==> config.mk <==
export PLATFORM = ihp-sg13g2
export DESIGN_NAME = rv_mem_arbiter
export DESIGN_NICKNAME = d
export VERILOG_FILES = /design/src/rtl/rv_mem_pkg.sv /design/src/rtl/rv_mem_prio_sel.sv /design/src/rtl/rv_mem_arbiter.sv
export SDC_FILE = /design/constraint.sdc
export NUM_CORES = 1
export LEC_CHECK = 0
export ABC_AREA = 1
export BUFFER_PORTS_ARGS = -buffer_cell sg13g2_buf_2
export CAP_MARGIN = 20
export CORE_AREA = 22 22 148 151
export CTS_CLUSTER_DIAMETER = 30
export DETAILED_ROUTE_END_ITERATION = 10
export DIE_AREA = 0 0 170 173
export PLACE_DENSITY = 0.84
export SETUP_SLACK_MARGIN = 0.1
export SLEW_MARGIN = 20
export SYNTH_ARGS = -nofsm -noshare
export SYNTH_HDL_FRONTEND = slang
export SYNTH_SLANG_ARGS = --single-unit
==> constraint.sdc <==
create_clock -name i_clk -period 1.98 [get_ports i_clk]
set_clock_uncertainty 0.15 [all_clocks]
set_input_delay 0.594 -clock i_clk [delete_from_list [all_inputs] [get_ports i_clk]]
set_output_delay 0.594 -clock i_clk [all_outputs]
set_load 0.02 [all_outputs]
==> src/rtl/rv_mem_pkg.sv <==
// Shared owner tag and memory control codes for the unified-memory arbiter.
package rv_mem_pkg;

  typedef enum logic [1:0] {
    OWN_NONE = 2'd0,
    OWN_IF   = 2'd1,
    OWN_D    = 2'd2
  } owner_e;

  localparam logic [2:0] CTRL_NONE = 3'b000;
  localparam logic [2:0] CTRL_B    = 3'b001;
  localparam logic [2:0] CTRL_H    = 3'b010;
  localparam logic [2:0] CTRL_D    = 3'b011;
  localparam logic [2:0] CTRL_W    = 3'b100;
  localparam logic [2:0] CTRL_BU   = 3'b101;
  localparam logic [2:0] CTRL_HU   = 3'b110;
  localparam logic [2:0] CTRL_WU   = 3'b111;

  // A data request that asks to read and write at once cannot be issued.
  function automatic logic is_illegal(input logic [2:0] rd_ctrl, input logic [2:0] wr_ctrl);
    return (rd_ctrl != CTRL_NONE) && (wr_ctrl != CTRL_NONE);
  endfunction

endpackage

==> src/rtl/rv_mem_prio_sel.sv <==
// Data-over-fetch grant selection; a waiting fetch wins once the data streak
// reaches MAX_D_STREAK.
module rv_mem_prio_sel
  import rv_mem_pkg::*;
#(
  parameter int MAX_D_STREAK = 4,
  parameter int CNT_W        = 3
) (
  input  logic             i_if_req,
  input  logic             i_d_req,
  input  logic [CNT_W-1:0] i_streak,
  output logic             o_gnt_if,
  output logic             o_gnt_d,
  output logic [CNT_W-1:0] o_streak_nxt
);

  logic w_sat;

  assign w_sat = (i_streak >= CNT_W'(MAX_D_STREAK));

  always_comb begin
    o_gnt_d      = i_d_req && !(i_if_req && w_sat);
    o_gnt_if     = i_if_req && !o_gnt_d;
    o_streak_nxt = '0;
    // Only data grants that make a fetch wait extend the streak; w_sat is
    // false here, so the count can never pass MAX_D_STREAK.
    if (i_if_req && o_gnt_d) begin
      o_streak_nxt = i_streak + CNT_W'(1);
    end
  end

endmodule

==> src/rtl/rv_mem_arbiter.sv <==
// Unified-memory arbiter: one synchronous single-port memory shared by the
// instruction-fetch and data ports, with read responses routed back by owner.
module rv_mem_arbiter
  import rv_mem_pkg::*;
#(
  parameter int ADDR_W       = 64,
  parameter int MAX_D_STREAK = 4,
  parameter int CNT_W        = 3
) (
  input  logic              i_clk,
  input  logic              i_rst,
  input  logic              i_if_req,
  input  logic [ADDR_W-1:0] i_if_addr,
  output logic              o_if_gnt,
  output logic              o_if_rvalid,
  output logic [31:0]       o_if_rdata,
  input  logic              i_d_req,
  input  logic [ADDR_W-1:0] i_d_addr,
  input  logic [2:0]        i_d_rd_ctrl,
  input  logic [2:0]        i_d_wr_ctrl,
  input  logic [63:0]       i_d_wdata,
  output logic              o_d_gnt,
  output logic              o_d_rvalid,
  output logic [63:0]       o_d_rdata,
  output logic              o_d_err,
  output logic [ADDR_W-1:0] o_m_addr,
  output logic [2:0]        o_m_rd_ctrl,
  output logic [2:0]        o_m_wr_ctrl,
  output logic [63:0]       o_m_wdata,
  input  logic [63:0]       i_m_rdata
);

  logic [CNT_W-1:0] r_streak;
  logic [CNT_W-1:0] w_streak_nxt;
  owner_e           r_owner;
  owner_e           w_owner_nxt;
  logic             r_if_hi;
  logic             w_gnt_if;
  logic             w_gnt_d;
  logic             w_d_illegal;
  logic             w_d_read;
  logic             w_unused_addr;

  rv_mem_prio_sel #(
    .MAX_D_STREAK (MAX_D_STREAK),
    .CNT_W        (CNT_W)
  ) u_prio_sel (
    .i_if_req     (i_if_req),
    .i_d_req      (i_d_req),
    .i_streak     (r_streak),
    .o_gnt_if     (w_gnt_if),
    .o_gnt_d      (w_gnt_d),
    .o_streak_nxt (w_streak_nxt)
  );

  // Fetches are always word aligned; the low byte-offset bits carry nothing.
  assign w_unused_addr = ^i_if_addr[1:0];

  assign w_d_illegal = is_illegal(i_d_rd_ctrl, i_d_wr_ctrl);
  assign w_d_read    = (i_d_rd_ctrl != CTRL_NONE) && !w_d_illegal;

  assign o_if_gnt = w_gnt_if && !i_rst;
  assign o_d_gnt  = w_gnt_d && !i_rst;
  assign o_d_err  = o_d_gnt && w_d_illegal;

  always_comb begin
    o_m_addr    = '0;
    o_m_rd_ctrl = CTRL_NONE;
    o_m_wr_ctrl = CTRL_NONE;
    o_m_wdata   = '0;
    w_owner_nxt = OWN_NONE;
    if (o_d_gnt) begin
      o_m_addr  = i_d_addr;
      o_m_wdata = i_d_wdata;
      if (!w_d_illegal) begin
        o_m_rd_ctrl = i_d_rd_ctrl;
        o_m_wr_ctrl = i_d_wr_ctrl;
      end
      if (w_d_read) begin
        w_owner_nxt = OWN_D;
      end
    end else if (o_if_gnt) begin
      o_m_addr    = {i_if_addr[ADDR_W-1:3], 3'b000};
      o_m_rd_ctrl = CTRL_D;
      w_owner_nxt = OWN_IF;
    end
  end

  always_ff @(posedge i_clk) begin
    if (i_rst) begin
      r_streak <= '0;
      r_owner  <= OWN_NONE;
      r_if_hi  <= 1'b0;
    end else begin
      r_streak <= w_streak_nxt;
      r_owner  <= w_owner_nxt;
      if (w_gnt_if) begin
        r_if_hi <= i_if_addr[2];
      end
    end
  end

  // Gating with i_rst drops a response that was in flight when reset hit.
  assign o_if_rvalid = !i_rst && (r_owner == OWN_IF);
  assign o_if_rdata  = r_if_hi ? i_m_rdata[63:32] : i_m_rdata[31:0];
  assign o_d_rvalid  = !i_rst && (r_owner == OWN_D);
  assign o_d_rdata   = i_m_rdata;

endmodule

==> results of run 1 <==
path summary, 6_finish.rpt:
kind                            endpoint  cells after the start                   start
hold reg to reg   r_streak[0]$_SDFF_PP0_                      1  r_streak[0]$_SDFF_PP0_
setup / recovery           o_m_wdata[51]                      8                   i_rst
setup reg to reg   r_owner[1]$_SDFF_PP0_                     10  r_streak[2]$_SDFF_PP0_
hold / removal    r_streak[0]$_SDFF_PP0_                      1  r_streak[0]$_SDFF_PP0_
through the flow:
| step | setup slack (ns) | utilization | TNS, ns | instance area [sq um] | hold WS, ns |
|---|---|---|---|---|---|
| 2_1_floorplan | 0.124 | - | 0 | 4740 | 0.106 |
| 3_3_place_gp | -0.0849 | 0.556 | -5.81 | 8720 | 0.117 |
| 3_5_place_dp | -0.0951 | 0.556 | -5.55 | 8720 | 0.125 |
| 4_1_cts | -0.0882 | 0.610 | -6.16 | 9570 | 0.135 |
| 5_1_grt | -0.131 | 0.673 | -10.52 | 10600 | 0.161 |
| 6_report | -0.0795 | 0.673 | -4.54 | 10600 | 0.130 |
power groups by stage:
stage / sequential, mW / combinational, mW / clock [mW]
2_1_floorplan: 0.170 / 0.426 / 0
3_3_place_gp: 0.172 / 0.780 / 0
3_5_place_dp: 0.172 / 0.792 / 0
4_1_cts: 0.170 / 0.874 / 0.0890
5_1_grt: 0.171 / 1.04 / 0.0942
6_report: 0.170 / 0.995 / 0.0846
Yosys cell counts, types with 2 or more instances:
| library cell | count | share of area |
|---|---|---|
| dfrbpq_1 | 6 | 0.063 |
| nand2_1 | 132 | 0.20 |
| nand3_1 | 64 | 0.12 |
| o21ai_1 | 3 | 0.0058 |
| buf_1 | 64 | 0.099 |
| nor2b_1 | 69 | 0.13 |
| nor2_1 | 6 | 0.0093 |
| buf_4 | 4 | 0.012 |
| nor3_1 | 2 | 0.0039 |
| buf_8 | 20 | 0.10 |
| buf_16 | 8 | 0.077 |
| mux2_1 | 32 | 0.12 |
| nor3_2 | 3 | 0.010 |
| xnor2_1 | 2 | 0.0062 |
| inv_1 | 12 | 0.014 |
critical path, delay by kind of cell:
kind,cells,cell delay (ns)
buf+inv,6,0.53
simple gates,2,0.19
what timing repair did:
action                                  CTS  global route
setup buffers                             7            12
pin swaps                                 4            10
gates resized for setup                 100            96
endpoints found under the setup margin  137           137
hold buffers                              0             0
cell type report:
type	instances	area, sq um	share of cell area
clock buffers	3	43.5	0.00412
inverters	14	125	0.0119
multi-input cells	315	3260	0.308
flip-flops and latches	6	294	0.0278
tie cells	6	43.5	0.00412
repair buffers	587	6800	0.644
layer usage:
metal | up-vias | track usage | share of wire
Metal1 | 2296 | - | -
Metal2 | 2131 | 0.301 | 0.53
Metal3 | 186 | 0.189 | 0.43
Metal4 | 2 | 0.00331 | 0.040
Metal5 | - | 0 | 0.00019
flip-flops by register name, summed over array words and instances, names as in the netlist:
| register | cells |
|---|---|
| r_streak | 3 |
| r_owner | 2 |
| r_if_hi | 1 |
cell families after synthesis:
| group | Yosys count |
|---|---|
| simple gates | 277 |
| buf+inv | 111 |
| mux | 32 |
| flops | 6 |
| compound gates | 4 |
| xor+xnor | 2 |
| other cells | 1 |
==> flow_summary.ini, run 1 <==
[run_status]
outcome = finished, violations left
violations = setup timing

[die]
die-area_sq_mm = 0.0294
die_w_microns = 170
taps = 0
start_util = 0.300
fp.coreArea_sq_mm = 0.0157
die_y_microns = 173
rows = 33
ios = 501

[logic_synthesis]
synth_area_per_cell_sq_um = 10.9
ys_ff_latch = 6
ys_seq_area_frac = 0.0625
synth_xor_area_frac = 0.00618
muxShareOfSynthArea = 0.124
synth_warnings = 1
synth_ff_type = dfrbpq_1
synth_comb_area_leader = simple AND/OR/NAND/NOR gates
syn_inst = 433
synth-compound-area-share = 0.00888
syn_area_sq_mm = 0.00470
yosys.area_share.simple = 0.487
synth_cell_type_count = 21

[global_route]
grt_max_degree = 9
antenna_found_initial = 0
grt_pass1_vias = 4256
grt_pass1_wl_microns = 37800
grt_overflow_total = 0
track_usage = 0.120

[pwr]
pwr-share-seq = 0.136
power.internal_mw = 0.762
power_mw = 1.25
powerDensity_mw_per_mm2 = 118
p_leak_nw = 470
combPwrFrac = 0.796
switching_share = 0.390
p_clk_frac = 0.068
ir_worst_vdd_uv = 2070
p_switching_mw = 0.487

[timing]
rsz0062_at_grt = true
tightestPinTransition_ns = 0.217
max_freq_mhz = 486
finalSetupViolCount = 110
fin_crit_sh = 1.04
drv_slew = 0
period_minus_slack_ns = 2.06
drv_fanout = 0
fin_ws_ns = -0.0795
relSlewSlack = 0.913
final-hold-violation-count = 0

[finish]
layout-area-overhead-vs-synth_pct = 125
diodes = 0
fillers = 744
final_common_cell = buf_2
final_cell_mix = buf_2, nand2_2, buf_8
finalNonFillerCells = 931
drive_gt1_frac = 0.693
nets = 1199

[cts]
htreeDepth = 1
numCtsBuffers = 3
cts_sinks = 6
cts_tree = built
clk_latency_ns = 0.16
cts.clk_slew.worst_paths_ns = 0.03
cts_buffer_depth = 2
cts_root_buf = buf_4

[placement]
gp_congestion = 0.674
placed_cells = 909
portBuffers = 498
dp_hpwl_microns = 25900

[route]
wl_metal3_microns = 13500
routedWlPerCell_microns = 33.7
drc = 0
routed_wl_microns = 31400
drt-pass1-iter-count = 5
wl_metal4_microns = 1270
final_antenna_net_count = 0
vias = 4615
drt_iter0_markers = 228
vias_per_cell = 4.96
wl_metal2_microns = 16600

[critical_path]
worst_ep_required_time_ns = 1.24
end_kind = output pin
worstPathMaxFanout = 8
cpPeakStageDelay_ns = 0.13
startpoint_type = input port
crit_chain = buf_16, inv_8, nand3_1, buf_8, buf_4, buf_1, nor2b_1, buf_2
rrSetupSlack_ns = 0.83
crit_type = input port to output pin
arrival_ns = 1.32
crit_slowest_cell = buf_8

[job]
maxCapViolCount = 0

[hold_path]
hold_class = flip-flop to flip-flop
Power figures use the tool's default switching activity.
==> run 2: changes to the inputs <==
--- a/config.mk
+++ b/config.mk
@@ -5,14 +5,13 @@
 export SDC_FILE = /design/constraint.sdc
 export NUM_CORES = 1
 export LEC_CHECK = 0
-export ABC_AREA = 1
 export BUFFER_PORTS_ARGS = -buffer_cell sg13g2_buf_2
 export CAP_MARGIN = 20
 export CORE_AREA = 22 22 148 151
 export CTS_CLUSTER_DIAMETER = 30
 export DETAILED_ROUTE_END_ITERATION = 10
 export DIE_AREA = 0 0 170 173
-export PLACE_DENSITY = 0.84
+export PLACE_DENSITY = 0.8
 export SETUP_SLACK_MARGIN = 0.1
 export SLEW_MARGIN = 20
 export SYNTH_ARGS = -nofsm -noshare
==> run 2 against run 1 <==
- the flow still finishes with violations (setup timing)
- synthesized cell count decreased by 3.5%
- cell count is 0.54% lower
- cell area fell by 7.1%
- first-iteration DRC count rose by 1.3%
- routed wire length down 9.5%
- critical path depth did not move
- sequential share of layout area grew 0.21 points
- clock power up 2%
- power is 11% lower
- sequential power barely moved
- largest cell class unchanged
- largest power group unchanged
==> flow_summary.ini, run 2 <==
[pwr]
p_clk_frac = 0.078
p_switching_mw = 0.437
switching_share = 0.391
ir_worst_vdd_uv = 2600
powerDensity_mw_per_mm2 = 114
p_leak_nw = 474
pwr-share-seq = 0.152
power.internal_mw = 0.679
combPwrFrac = 0.770

[finish]
diodes = 0
drive_gt1_frac = 0.690
final_common_cell = buf_2
multi_input_area_sq_mm = 0.00274
fillers = 874
layout-area-overhead-vs-synth_pct = 135
regArea_sq_um = 294
regMostFlops = r_streak
final_cell_mix = buf_2, and2_2, inv_1
largest_registers = r_streak (3), r_owner (2), r_if_hi (1)
largest_reg_flops = 3
nets = 1194

[logic_synthesis]
ys_seq_area_frac = 0.0705
synth_warnings = 1
synth_top_cell_by_area = and2_1
synth_ff_type = dfrbpq_1
synth_area_per_cell_sq_um = 9.98
ys_ff_latch = 6
syn_inst = 418
synth_top_area_frac = 0.157
yosys-top-cells-area = and2_1, mux2_1, nand3_1, o21ai_1, buf_1
syn_area_sq_mm = 0.00417
synth.most_common_cell = and2_1
synthTopCellsByCount = and2_1, buf_1, inv_1
synth_cell_type_count = 23

[route]
routedWlPerCell_microns = 30.7
drc = 0
drt-pass1-iter-count = 4
vias = 4425
final_antenna_net_count = 0
drt_iter0_markers = 231
vias_per_cell = 4.78
routed_wl_microns = 28400

[global_route]
antenna_found_initial = 0
grt_pass1_vias = 4378
track_usage = 0.119
grt_overflow_total = 0
grt_pass1_wl_microns = 37600
grt_max_degree = 9

[critical_path]
critPathBufInv = 5
crit_type = input port to output pin
cpPeakStageDelay_ns = 0.15
worstPathMaxFanout = 8
arrival_ns = 1.43
worst_ep_required_time_ns = 1.24
startpoint_type = input port
crit_chain = buf_16, nand2b_2, or2_1, buf_8, buf_8, buf_16, o21ai_1, buf_2
end_kind = output pin
crit_slowest_cell = buf_2
cp_top_family = buffers and inverters

[cts]
numCtsBuffers = 3
cts_buffer_depth = 2
cts.clk_slew.worst_paths_ns = 0.03
cts_tree = built
cts_hold_buf = 0
clk_latency_ns = 0.16
htreeDepth = 1
cts_sinks = 6
cts_root_buf = buf_4

[die]
start_util = 0.266
ios = 501
fp.coreArea_sq_mm = 0.0157
die_y_microns = 173
die-area_sq_mm = 0.0294
die_w_microns = 170
rows = 33
taps = 0

[placement]
portBuffers = 498
gp_congestion = 0.659
dp_hpwl_microns = 26000

[timing]
drv_fanout = 0
fin_tns_setup_ns = -16.31
final-hold-violation-count = 0
fin_hold_ws_ns = 0.136
finalSetupViolCount = 133
relSlewSlack = 0.915
period_minus_slack_ns = 2.18
fin_ws_ns = -0.196
max_freq_mhz = 460
fin_crit_sh = 1.10
tightestPinTransition_ns = 0.213
drv_slew = 0
rsz0062_at_grt = true

[run_status]
outcome = finished, violations left
violations = setup timing

[job]
maxCapViolCount = 0

[hold_path]
hold_class = flip-flop to flip-flop
## run 2: worst paths after layout
check | startpoint | endpoint | slack, ns | cells after the start
worst max-delay path | i_rst | o_m_addr[16] | -0.20 | 8
worst max register to register | r_streak[2]$_SDFF_PP0_ | r_streak[2]$_SDFF_PP0_ | 0.87 | 7
worst min register to register | r_streak[0]$_SDFF_PP0_ | r_streak[0]$_SDFF_PP0_ | 0.14 | 1
worst min-delay path | r_streak[0]$_SDFF_PP0_ | r_streak[0]$_SDFF_PP0_ | 0.14 | 1
## run 2: stage by stage
stage,power [mW],util,cell area (sq um),setup WS (ns),cells
2_1_floorplan,0.543,-,4480,0.0290,423
3_3_place_gp,0.944,0.574,9000,-0.188,910
3_5_place_dp,0.954,0.574,9000,-0.199,910
4_1_cts,1.09,0.613,9610,-0.162,920
5_1_grt,1.17,0.625,9800,-0.232,926
6_report,1.12,0.625,9800,-0.196,926
## run 2: layout make-up
cell class                      count  share of cell area
Clock buffer                        3             0.00444
Tie cell                            6             0.00444
Multi-Input combinational cell    250               0.280
Inverter                           65              0.0391
Sequential cell                     6              0.0300
Timing Repair Buffer              596               0.642
## run 2: repair_timing
| item | CTS | global route |
|---|---|---|
| setup buffers | 7 | 6 |
| pin swaps | 18 | 15 |
| cloned | 0 | 0 |
| endpoints found under the setup margin | 137 | 137 |
| resized for setup | 47 | 22 |
## run 2: kinds of logic after synthesis
kind of cell,count (synthesis),synth area share
muxes,32,0.139
AOI/OAI and AO/OA,65,0.143
other,1,0.00174
DFF,6,0.0705
xor gates and xnor gates,1,0.00348
buffers and inverters,161,0.305
and+or+nand+nor,152,0.337
## run 2: layer usage
layer   up-vias  wire, microns  track usage
Metal1     2291              -            -
Metal2     1999          14500        0.294
Metal3      135          13000        0.193
Metal4        0            936            0
Metal5        -              0            0
## run 2: power groups by stage
stage,combinational (mW),sequential (mW),clock [mW]
after floorplan,0.374,0.170,0
after global placement,0.773,0.171,0
after detailed placement,0.783,0.171,0
after CTS,0.837,0.170,0.0876
after global routing,0.908,0.170,0.0932
final,0.859,0.170,0.0865
==> run 3: changes to the inputs <==
--- a/config.mk
+++ b/config.mk
@@ -9,9 +9,10 @@
 export CAP_MARGIN = 20
 export CORE_AREA = 22 22 148 151
 export CTS_CLUSTER_DIAMETER = 30
+export CTS_CLUSTER_SIZE = 6
 export DETAILED_ROUTE_END_ITERATION = 10
 export DIE_AREA = 0 0 170 173
-export PLACE_DENSITY = 0.8
+export PLACE_DENSITY = 0.73
 export SETUP_SLACK_MARGIN = 0.1
 export SLEW_MARGIN = 20
 export SYNTH_ARGS = -nofsm -noshare
==> run 3 against run 2 <==
- critical path type unchanged
- sequential power barely moved
- clock-buffer cell count did not move
- the run still ends with setup timing unresolved
- first-iteration DRC count rose by 5.2%
- fmax rose by 0.86%
- setup slack improved by 0.018 ns
- sequential share of layout area fell by 0.37 points
- largest power group unchanged
- critical path depth did not move
- combinational power rose by 16%
- core utilization rose by 8.9 points
- largest cell class unchanged
- routed wire length rose by 16%
==> flow_summary.ini, run 3 (synthesis results as in run 2) <==
[run_status]
outcome = finished, violations left
violations = setup timing

[die]
die_y_microns = 173
ios = 501
taps = 0
die-area_sq_mm = 0.0294
fp.coreArea_sq_mm = 0.0157
die_w_microns = 170
start_util = 0.266
rows = 33

[timing]
fin_hold_ws_ns = 0.146
fin_tns_setup_ns = -16.82
drv_slew = 0
relSlewSlack = 0.913
finalSetupViolCount = 135
rsz0062_at_grt = true
max_freq_mhz = 463
period_minus_slack_ns = 2.16
final-hold-violation-count = 0
tightestPinTransition_ns = 0.218
fin_ws_ns = -0.178
fin_crit_sh = 1.09
drv_fanout = 0

[cts]
cts_root_buf = buf_4
cts.clk_slew.worst_paths_ns = 0.03
clk_latency_ns = 0.16
cts_sinks = 6
numCtsBuffers = 3
cts_tree = built
htreeDepth = 1
cts_buffer_depth = 2

[pwr]
p_leak_nw = 451
ir_worst_vdd_uv = 2820
powerDensity_mw_per_mm2 = 112

[global_route]
grt_max_degree = 9
antenna_found_initial = 0
grt_pass1_wl_microns = 42100
grt_overflow_total = 0
grt_pass1_vias = 4546
track_usage = 0.136

[finish]
multi_input_area_sq_mm = 0.00274
diodes = 0
largest_registers = r_streak (3), r_owner (2), r_if_hi (1)
layout-area-overhead-vs-synth_pct = 169
regMostFlops = r_streak
largest_reg_flops = 3
final_cell_mix = buf_2, buf_8, and2_2
regArea_sq_um = 294
finalCoreUtilization = 0.714
drive_gt1_frac = 0.705
nets = 1183
fillers = 734
final_common_cell = buf_2
finalNonFillerCells = 915

[route]
vias_per_cell = 5.09
drt-pass1-iter-count = 4
drt_iter0_markers = 243
routedWlPerCell_microns = 35.9
final_antenna_net_count = 0
routed_wl_microns = 32900
vias = 4661
drc = 0

[critical_path]
worstPathMaxFanout = 8
end_kind = output pin
worst_ep_required_time_ns = 1.24
crit_type = input port to output pin
arrival_ns = 1.41
startpoint_type = input port

[placement]
place_ws_ns = -0.186
portBuffers = 498
gp_congestion = 0.655
placed_cells = 904
dp_hpwl_microns = 26000

[job]
maxCapViolCount = 0

[hold_path]
hold_class = flip-flop to flip-flop
==> run 3: changes by cell type in the layout (fill, tap and decap cells not counted), moves of 2 or more <==
cell and delta:
buf_1 -16, buf_4 +2, buf_8 +68, buf_2 -78, buf_16 +13
==> run 3: final timing paths <==
kind,start,endpoint,slack [ns],depth (start not counted)
worst max-delay path,i_rst,o_m_addr[34],-0.18,8
worst min-delay path,r_streak[0]$_SDFF_PP0_,r_streak[0]$_SDFF_PP0_,0.15,1
worst max register to register,r_streak[2]$_SDFF_PP0_,r_streak[2]$_SDFF_PP0_,0.90,6
worst min register to register,r_streak[0]$_SDFF_PP0_,r_streak[0]$_SDFF_PP0_,0.15,1
==> run 3: what timing repair did <==
action	in CTS	in global routing
hold buffers	0	0
pin swaps	14	20
resized for setup	144	34
setup buffers	5	3
setup endpoints to repair	137	137
cloned	0	0
==> run 3: where the power goes <==
part / switching [mW] / total [mW] / internal [mW]
Clock: 0.0290 / 0.0843 / 0.0551
Combinational: 0.441 / 1.00 / 0.562
Sequential: 0.00148 / 0.169 / 0.168
Total: 0.471 / 1.26 / 0.785
==> run 3: layout make-up <==
| type | instances | share of cell area |
|---|---|---|
| clock buffers | 3 | 0.00389 |
| tie cells | 6 | 0.00389 |
| repair buffers | 585 | 0.687 |
| multi-input cells | 250 | 0.245 |
| flip-flops and latches | 6 | 0.0262 |
| inverters | 65 | 0.0342 |
==> run 3: routing by layer <==
metal	GRT usage	vias up	wire [microns]
Metal2	0.357	2194	17400
Metal5	0	-	0
Metal4	0.0116	0	1870
Metal1	-	2272	-
Metal3	0.194	195	13600
==> run 3: worst max-delay path: stages <==
cell	delay, ns
buf_16	0.06
nand2b_2	0.10
or2_1	0.14
buf_8	0.11
buf_16	0.08
buf_8	0.07
o21ai_1	0.11
buf_2	0.13
==> run 3: per-stage QoR <==
| step | cell area [sq um] | power (mW) |
|---|---|---|
| after floorplan | 4480 | 0.543 |
| after global placement | 8940 | 0.939 |
| after detailed placement | 8940 | 0.947 |
| after CTS | 10700 | 1.19 |
| after global routing | 11200 | 1.31 |
| final | 11200 | 1.26 |
